[src/rtl/instr_fetch_latch_if.sv]
// Handshake and bus bundle between the control unit, instruction memory and the fetch stage.
interface instr_fetch_latch_if;
  localparam int unsigned XLEN  = 32;
  localparam int unsigned OP_W  = 6;

  logic            fetch_req;
  logic [XLEN-1:0] pc_in;
  logic            ir_clear;
  logic [XLEN-1:0] mem_rdata;
  logic            mem_ready;
  logic [XLEN-1:0] mem_addr;
  logic            mem_rd;
  logic [XLEN-1:0] ir_out;
  logic [OP_W-1:0] opcode;
  logic [XLEN-1:0] imm_raw;
  logic            ext_op;
  logic            busy;
  logic            fetch_done;
  logic            fetch_err;

  // Environment side: control unit plus memory model.
  modport master (
    output fetch_req, pc_in, ir_clear, mem_rdata, mem_ready,
    input  mem_addr, mem_rd, ir_out, opcode, imm_raw, ext_op, busy, fetch_done, fetch_err
  );

  // Fetch stage side.
  modport slave (
    input  fetch_req, pc_in, ir_clear, mem_rdata, mem_ready,
    output mem_addr, mem_rd, ir_out, opcode, imm_raw, ext_op, busy, fetch_done, fetch_err
  );
endinterface

[src/rtl/instr_fetch_latch.sv]
// Fetch-and-hold stage: reads one instruction word through a ready handshake with a
// bounded wait, holds it in IR, and decodes the raw immediate for the extender.
module instr_fetch_latch #(
  parameter int unsigned MAX_WAIT = 15
) (
  input logic               clk,
  input logic               rst_n,
  instr_fetch_latch_if.slave bus
);
  localparam int unsigned XLEN  = 32;
  localparam int unsigned CNT_W = 8;
  localparam logic [CNT_W-1:0] MAX_CNT = CNT_W'(MAX_WAIT);

  typedef enum logic {IDLE, REQ} state_t;

  state_t           state;
  logic [CNT_W-1:0] wait_cnt;
  logic [XLEN-1:0]  ir;
  logic [XLEN-1:0]  addr_q;
  logic             rd_q;
  logic             busy_q;
  logic             done_q;
  logic             err_q;
  logic [5:0]       op;
  logic [XLEN-1:0]  imm;
  logic             ext;

  // Fetch FSM with registered strobes; ready beats timeout on the same edge.
  always_ff @(posedge clk or negedge rst_n) begin
    if (!rst_n) begin
      state    <= IDLE;
      wait_cnt <= '0;
      ir       <= '0;
      addr_q   <= '0;
      rd_q     <= 1'b0;
      busy_q   <= 1'b0;
      done_q   <= 1'b0;
      err_q    <= 1'b0;
    end else begin
      done_q <= 1'b0;
      err_q  <= 1'b0;
      case (state)
        IDLE: begin
          if (bus.fetch_req) begin
            addr_q   <= bus.pc_in;
            rd_q     <= 1'b1;
            busy_q   <= 1'b1;
            wait_cnt <= '0;
            state    <= REQ;
          end else if (bus.ir_clear) begin
            ir <= '0;
          end
        end
        REQ: begin
          if (bus.mem_ready) begin
            ir     <= bus.mem_rdata;
            rd_q   <= 1'b0;
            busy_q <= 1'b0;
            done_q <= 1'b1;
            state  <= IDLE;
          end else if (wait_cnt >= MAX_CNT - CNT_W'(1)) begin
            wait_cnt <= MAX_CNT;
            rd_q     <= 1'b0;
            busy_q   <= 1'b0;
            err_q    <= 1'b1;
            state    <= IDLE;
          end else begin
            wait_cnt <= wait_cnt + CNT_W'(1);
          end
        end
        default: state <= IDLE;
      endcase
    end
  end

  // Immediate field select; always zero-padded, sign handling is downstream.
  always_comb begin
    op  = ir[31:26];
    imm = {16'b0, ir[15:0]};
    ext = 1'b1;
    if (op[5:4] == 2'b11) begin
      imm = {6'b0, ir[25:0]};
    end else if (op == 6'h0C || op == 6'h0D) begin
      ext = 1'b0;
    end
  end

  assign bus.mem_addr   = addr_q;
  assign bus.mem_rd     = rd_q;
  assign bus.ir_out     = ir;
  assign bus.opcode     = op;
  assign bus.imm_raw    = imm;
  assign bus.ext_op     = ext;
  assign bus.busy       = busy_q;
  assign bus.fetch_done = done_q;
  assign bus.fetch_err  = err_q;
endmodule

[src/flat_wrapper.sv]
// flat-port wrapper written by rule: the top's interface ports become plain ports
module instr_fetch_latch_flat 
#(
  parameter int unsigned MAX_WAIT = 15
)
  (clk, rst_n, bus_fetch_req, bus_pc_in, bus_ir_clear, bus_mem_rdata, bus_mem_ready, bus_mem_addr, bus_mem_rd, bus_ir_out, bus_opcode, bus_imm_raw, bus_ext_op, bus_busy, bus_fetch_done, bus_fetch_err);
  instr_fetch_latch_if bus_i ();
  input logic clk;
  input logic rst_n;
  input wire logic [$bits(bus_i.fetch_req)-1:0] bus_fetch_req;
  input wire logic [$bits(bus_i.pc_in)-1:0] bus_pc_in;
  input wire logic [$bits(bus_i.ir_clear)-1:0] bus_ir_clear;
  input wire logic [$bits(bus_i.mem_rdata)-1:0] bus_mem_rdata;
  input wire logic [$bits(bus_i.mem_ready)-1:0] bus_mem_ready;
  output wire logic [$bits(bus_i.mem_addr)-1:0] bus_mem_addr;
  output wire logic [$bits(bus_i.mem_rd)-1:0] bus_mem_rd;
  output wire logic [$bits(bus_i.ir_out)-1:0] bus_ir_out;
  output wire logic [$bits(bus_i.opcode)-1:0] bus_opcode;
  output wire logic [$bits(bus_i.imm_raw)-1:0] bus_imm_raw;
  output wire logic [$bits(bus_i.ext_op)-1:0] bus_ext_op;
  output wire logic [$bits(bus_i.busy)-1:0] bus_busy;
  output wire logic [$bits(bus_i.fetch_done)-1:0] bus_fetch_done;
  output wire logic [$bits(bus_i.fetch_err)-1:0] bus_fetch_err;
  assign bus_i.fetch_req = bus_fetch_req;
  assign bus_i.pc_in = bus_pc_in;
  assign bus_i.ir_clear = bus_ir_clear;
  assign bus_i.mem_rdata = bus_mem_rdata;
  assign bus_i.mem_ready = bus_mem_ready;
  assign bus_mem_addr = bus_i.mem_addr;
  assign bus_mem_rd = bus_i.mem_rd;
  assign bus_ir_out = bus_i.ir_out;
  assign bus_opcode = bus_i.opcode;
  assign bus_imm_raw = bus_i.imm_raw;
  assign bus_ext_op = bus_i.ext_op;
  assign bus_busy = bus_i.busy;
  assign bus_fetch_done = bus_i.fetch_done;
  assign bus_fetch_err = bus_i.fetch_err;
  instr_fetch_latch #(.MAX_WAIT(MAX_WAIT)) u_core (.clk(clk), .rst_n(rst_n), .bus(bus_i));
endmodule
[config.mk]
export PLATFORM = asap7
export DESIGN_NAME = instr_fetch_latch_flat
export DESIGN_NICKNAME = d
export VERILOG_FILES = /design/src/rtl/instr_fetch_latch_if.sv /design/src/rtl/instr_fetch_latch.sv /design/src/flat_wrapper.sv
export SDC_FILE = /design/constraint.sdc
export NUM_CORES = 1
export LEC_CHECK = 0
export BUFFER_PORTS_ARGS = -buffer_cell BUFx4_ASAP7_75t_R
export CAP_MARGIN = 5
export CORE_UTILIZATION = 49
export CORNER = WC
export CTS_CLUSTER_SIZE = 10
export DETAILED_ROUTE_END_ITERATION = 10
export GPL_TIMING_DRIVEN = 0
export PLACE_DENSITY = 0.82
export SETUP_SLACK_MARGIN = 10.0
export SLEW_MARGIN = 20
export SYNTH_ARGS = -nofsm -noshare
export SYNTH_HDL_FRONTEND = slang
export SYNTH_SLANG_ARGS = --single-unit
[constraint.sdc]
# times in ps, capacitances in fF
create_clock -name clk -period 430 [get_ports clk]
set_input_delay 64.5 -clock clk [delete_from_list [all_inputs] [get_ports clk]]
set_output_delay 64.5 -clock clk [all_outputs]
set_load 1 [all_outputs]
==> results.json, run 1 <==
{
  "status": "completed",
  "period_share": 0.954,
  "slew_headroom": 0.639,
  "rows": 36,
  "routed_via_density": 5.86,
  "grt_pass1_vias": 3829,
  "die_w_microns": 12.1,
  "whs_ps": 8.41,
  "reg2reg_to": "u_core.bus.ir_out[10]",
  "cts_buffers": 9,
  "drive_gt1_frac": 0.446,
  "fin_setup_tns_ps": 0,
  "rr_worst_depth": 5,
  "leakage_nw": 849,
  "final-setup-viol-count": 0,
  "drt_pre_antenna_iters": 3,
  "max-clock-path-buffers": 2,
  "fin_skew_ps": 8.63,
  "wl_per_cell_microns": 1.71,
  "cap_violations": 0,
  "critPathLaunchType": "flop",
  "path_cells": "OR2x2 -> NOR2x1 -> BUFx4",
  "grt_pass1_wl_mm": 1.89,
  "critPathArrivalTime_ps": 346,
  "grt_max_degree": 73,
  "drt_wl_total_mm": 1.19,
  "core_area_sq_um": 97.1,
  "worst-setup-path-type": "reg -> out",
  "ys_types": 25,
  "cp.required_ps": 366,
  "port_buffers": 169,
  "clk_pin_slew_worst_paths_ps": 60,
  "rsz0062_at_grt": "true",
  "cp-end-kind": "primary output",
  "htree_levels": 3,
  "cts_tree": "built",
  "fmax_mhz": 2440,
  "die_height_microns": 12.1,
  "min_period_ps": 410,
  "synth_area_sq_um": 49.7,
  "initial_core_util": 0.512,
  "worst_pin_slew_ps": 115,
  "hold_violations": 0,
  "cp_max_fo": 10,
  "p_int_uw": 316,
  "clock_latency_ps": 97,
  "rrSetupSlack_ps": 63,
  "min_path_type": "in -> async",
  "dpl.cell_count": 676,
  "fin_nets": 688,
  "dieArea_sq_um": 146,
  "clkPwrFrac": 0.184,
  "yosysWarnings": 1,
  "cpPeakStageDelay_ps": 104,
  "synth.ff_latch_count": 72,
  "powerDensity_mw_per_mm2": 6320,
  "drc": 0,
  "ir_drop_uv": 2600,
  "fillers": 525,
  "r2r-start": "u_core.state",
  "cts-root-buf": "BUFx2",
  "post-cts-setup-buffers": 0,
  "p_switching_uw": 153,
  "ios": 176,
  "synth_cells": 359,
  "diodes": 0,
  "setup_slack_ps": 19.7,
  "pwr-share-comb": 0.430,
  "power_frac_seq": 0.386,
  "syn_avg_cell_area_sq_um": 0.138,
  "place_ws_ps": 73.4,
  "dr_total_vias": 4079,
  "globalplace.congestion": 0.544,
  "initialDrtViolationCount": 94,
  "dp_hpwl_microns": 949,
  "p_total_uw": 470,
  "seq_area_frac_synth": 0.549,
  "cts_sinks": 72,
  "syn_to_final_growth_pct": 49.9,
  "switching_share": 0.326,
  "final_cells": 696,
  "grt-ovfl-total": 0,
  "ant_nets": 0,
  "track_usage": 0.0987,
  "final_common_cell": "BUFx4",
  "final_cell_mix": "BUFx4 (169), DFFASRHQNx1 (72), TIEHIx1 (72), INVx1 (70), AND3x1 (63)",
  "crit_slowest_cell": "DFFASRHQNx1",
  "slew_violations": 0
}
cell families after synthesis:
kind of cell / share of synthesized area
AOI/OAI and AO/OA: 0.149
buffers and inverters: 0.143
DFF: 0.549
other: 0.00176
and+or+nand+nor: 0.157
layout make-up:
class | instances | area, sq um | share of cell area
Clock buffer | 10 | 0.831 | 0.0112
Inverter | 72 | 3.19 | 0.0429
Tap cell | 72 | 2.10 | 0.0282
Sequential cell | 72 | 27.3 | 0.367
Tie cell | 78 | 3.41 | 0.0458
Clock inverter | 6 | 0.525 | 0.00705
Buffer | 49 | 3.83 | 0.0515
Multi-Input combinational cell | 163 | 15.2 | 0.204
Timing Repair Buffer | 174 | 18.1 | 0.242
layer usage:
metal / track usage / wire length, microns
M5: 0.0373 / 69
M3: 0.174 / 521
M6: 0 / 0
M4: 0.0559 / 170
M7: 0 / 0
M2: 0.225 / 431
critical path: cells and delay by family (launching register included):
| kind | cells | cell delay [ps] |
|---|---|---|
| flip-flops | 1 | 103 |
| buffers and inverters | 1 | 45 |
| AND/OR/NAND/NOR | 2 | 100 |
metrics by stage:
stage / utilization / cell area [sq um]
finish: 0.767 / 74.4
floorplan: - / 53.0
detailed placement: 0.745 / 72.3
global route: 0.767 / 74.4
CTS: 0.759 / 73.7
global placement: 0.745 / 72.3
synthesized netlist by cell type, drive strengths merged:
library cell / n / area share
DFFASRHQN: 72 / 0.55
INV: 72 / 0.064
AO21: 65 / 0.12
AND3: 63 / 0.11
BUF: 50 / 0.079
NOR2: 13 / 0.023
AND2: 3 / 0.0065
OR3: 3 / 0.0053
AO221: 2 / 0.0059
AOI21: 2 / 0.0047
OA21: 2 / 0.0041
OAI21: 2 / 0.0047
OR2: 2 / 0.0035
OR4: 2 / 0.0041
AO22: 1 / 0.0026
AOI211: 1 / 0.0035
NAND2: 1 / 0.0018
OR5: 1 / 0.0023
TIEHI: 1 / 0.00088
TIELO: 1 / 0.00088
sequential cells by signal (all words and copies together), names as in the netlist:
signal and cells:
u_core.bus.ir_out 32, u_core.bus.mem_addr 32, u_core.wait_cnt 4, u_core.bus.busy 1, u_core.bus.fetch_done 1, u_core.bus.fetch_err 1
u_core.state 1
worst max-delay path by stage:
stage | end | cells after the start | startpoint | slack [ps]
6_report | bus_imm_raw[20] | 3 | u_core.bus.ir_out[30] | 20
5_1_grt | bus_imm_raw[20] | 3 | u_core.bus.ir_out[30] | 3
4_1_cts | bus_ext_op | 3 | u_core.bus.ir_out[30] | 19
3_5_place_dp | u_core.bus.ir_out[25] | 5 | u_core.state | 73
3_3_place_gp | u_core.bus.ir_out[5] | 5 | u_core.state | 76
2_1_floorplan | u_core.wait_cnt[3] | 4 | u_core.state | 102
power by group through the flow:
stage | sequential [mW] | combinational [mW] | clock, mW
3_5_place_dp | 0.186 | 0.201 | 0
2_1_floorplan | 0.184 | 0.104 | 0
4_1_cts | 0.182 | 0.202 | 0.0864
6_report | 0.181 | 0.202 | 0.0865
3_3_place_gp | 0.185 | 0.199 | 0
5_1_grt | 0.183 | 0.213 | 0.0920
what timing repair did:
item	CTS	global route
hold buffers	1	2
setup endpoints to repair	10	1
gates resized for setup	0	1
pin swaps	0	0
hold endpoints to repair	1	17
(Power assumes the default switching activity.)
==> run 2, diff against run 1 <==
--- a/config.mk
+++ b/config.mk
@@ -7,12 +7,12 @@
 export LEC_CHECK = 0
 export BUFFER_PORTS_ARGS = -buffer_cell BUFx4_ASAP7_75t_R
 export CAP_MARGIN = 5
-export CORE_UTILIZATION = 49
+export CORE_UTILIZATION = 44
 export CORNER = WC
 export CTS_CLUSTER_SIZE = 10
 export DETAILED_ROUTE_END_ITERATION = 10
 export GPL_TIMING_DRIVEN = 0
-export PLACE_DENSITY = 0.82
+export PLACE_DENSITY = 0.78
 export SETUP_SLACK_MARGIN = 10.0
 export SLEW_MARGIN = 20
 export SYNTH_ARGS = -nofsm -noshare
==> constraint.sdc (replaced) <==
# times in ps, capacitances in fF
create_clock -name clk -period 336 [get_ports clk]
set_input_delay 50.4 -clock clk [delete_from_list [all_inputs] [get_ports clk]]
set_output_delay 50.4 -clock clk [all_outputs]
set_load 1 [all_outputs]
==> run 2 against run 1 <==
Against the previous run:
- largest power group unchanged
- critical path depth is the same
- sequential share of layout area is 2.8 points lower
- largest cell class is now buffers
- the flow now finishes with violations (setup timing)
- global-route usage decreased by 0.20 points
- cell area rose by 8.4%
- hold slack better by 1.1 ps
- clock power rose by 24%
- die area is 9.4% higher
==> results.json, run 2 (same netlist as run 1, synthesis figures left out) <==
{
  "final_common_cell": "BUFx4",
  "ios": 176,
  "cp_max_fo": 2,
  "grt-ovfl-total": 0,
  "min_period_ps": 383,
  "fin_skew_ps": 7.22,
  "power_frac_seq": 0.364,
  "grt_max_degree": 73,
  "die_w_microns": 12.6,
  "cp-end-kind": "primary output",
  "rsz0062_at_grt": "true",
  "max-clock-path-buffers": 2,
  "place_ws_ps": -19.3,
  "fin_setup_tns_ps": -525,
  "whs_ps": 9.50,
  "drt_wl_total_mm": 1.33,
  "ant_nets": 0,
  "cp.required_ps": 286,
  "drt_pre_antenna_iters": 5,
  "syn_to_final_growth_pct": 62.4,
  "grt_pass1_wl_mm": 2.01,
  "p_switching_uw": 199,
  "core_area_sq_um": 111,
  "worst-setup-path-type": "reg -> out",
  "min_path_type": "in -> reg",
  "p_int_uw": 445,
  "die_height_microns": 12.6,
  "cts_sinks": 72,
  "ir_drop_uv": 4320,
  "m3WireLength_microns": 614,
  "pwr-share-comb": 0.470,
  "dieArea_sq_um": 159,
  "htree_levels": 3,
  "m2_length_microns": 478,
  "worst_pin_slew_ps": 92.6,
  "globalplace.congestion": 0.566,
  "rows": 39,
  "p_total_uw": 645,
  "setup_slack_ps": -46.8,
  "wl_per_cell_microns": 1.78,
  "drc": 0,
  "cap_violations": 0,
  "initial_core_util": 0.446,
  "diodes": 0,
  "period_share": 1.14,
  "final_cell_mix": "BUFx4 (136), BUFx2 (76), DFFASRHQNx1 (72), TIEHIx1 (72), AND3x1 (63)",
  "slew_violations": 0,
  "critPathLaunchType": "flop",
  "dp_hpwl_microns": 954,
  "drive_gt1_frac": 0.513,
  "violations": "setup timing",
  "cts_tree": "built",
  "status": "complete, but fails checks",
  "fmax_mhz": 2610,
  "powerDensity_mw_per_mm2": 7990,
  "wl_m4_microns": 167,
  "switching_share": 0.309,
  "hold_violations": 0,
  "cts_buffers": 9,
  "fillers": 566,
  "fin_nets": 733,
  "initialDrtViolationCount": 99,
  "clock_latency_ps": 93,
  "final-setup-viol-count": 29,
  "dr_total_vias": 4388,
  "port_buffers": 169,
  "grt_pass1_vias": 4068,
  "critPathArrivalTime_ps": 332,
  "clkPwrFrac": 0.166,
  "cts-root-buf": "BUFx2",
  "clk_pin_slew_worst_paths_ps": 50,
  "slew_headroom": 0.711,
  "track_usage": 0.0967,
  "leakage_nw": 983,
  "routed_via_density": 5.89
}
-- run 2: worst paths after layout --
check / start / to / slack [ps] / depth (start not counted)
max: u_core.bus.ir_out[31] / bus_ext_op / -47 / 3
min: bus_pc_in[3] / u_core.bus.mem_addr[3] / 9 / 3
max reg2reg: u_core.state / u_core.wait_cnt[3] / -2 / 5
min reg2reg: u_core.wait_cnt[2] / u_core.wait_cnt[2] / 95 / 1
max in group asynchronous: rst_n / u_core.bus.mem_addr[9] / 226 / 5
min in group asynchronous: rst_n / u_core.bus.ir_out[9] / 21 / 4
-- run 2: layout make-up --
type	count	area [sq um]	share of cell area
inverters	72	3.51	0.0435
multi-input cells	163	15.4	0.191
well taps	78	2.27	0.0282
plain buffers	32	3.43	0.0425
tie cells	78	3.41	0.0423
flip-flops and latches	72	27.3	0.338
repair buffers	236	24.1	0.299
clock buffers	14	1.25	0.0155
-- run 2: critical path: stages (launching register included) --
cell	delay (ps)
DFFASRHQNx1	106
INVx2	20
OR5x1	79
BUFx4f	34
-- run 2: layer usage --
metal	global-route usage	up-vias	part of all wire
M1	-	1640	-
M2	0.217	2331	0.36
M3	0.175	341	0.46
M4	0.0501	76	0.13
M5	0.0400	0	0.049
M6	0	0	0
M7	0	-	0
-- run 2: power groups by stage --
stage / clock network, mW / logic [mW] / registers (mW)
4_1_cts: 0.109 / 0.279 / 0.234
5_1_grt: 0.115 / 0.318 / 0.237
3_3_place_gp: 0 / 0.255 / 0.237
3_5_place_dp: 0 / 0.257 / 0.237
2_1_floorplan: 0 / 0.133 / 0.235
6_report: 0.107 / 0.303 / 0.235
-- run 2: metrics by stage --
step,instances,utilization,instance area [sq um]
global placement,682,0.651,72.5
CTS,710,0.686,76.4
finish,745,0.724,80.7
detailed placement,682,0.651,72.5
floorplan,435,-,53.0
global route,745,0.724,80.7
-- run 2: repair_timing --
action | in CTS | in global routing
setup endpoints to repair | 94 | 101
gates cloned | 2 | 1
setup buffers | 29 | 17
hold endpoints to repair | 0 | 31
resized for setup | 69 | 49
pin swaps | 28 | 8
hold buffers | 0 | 16
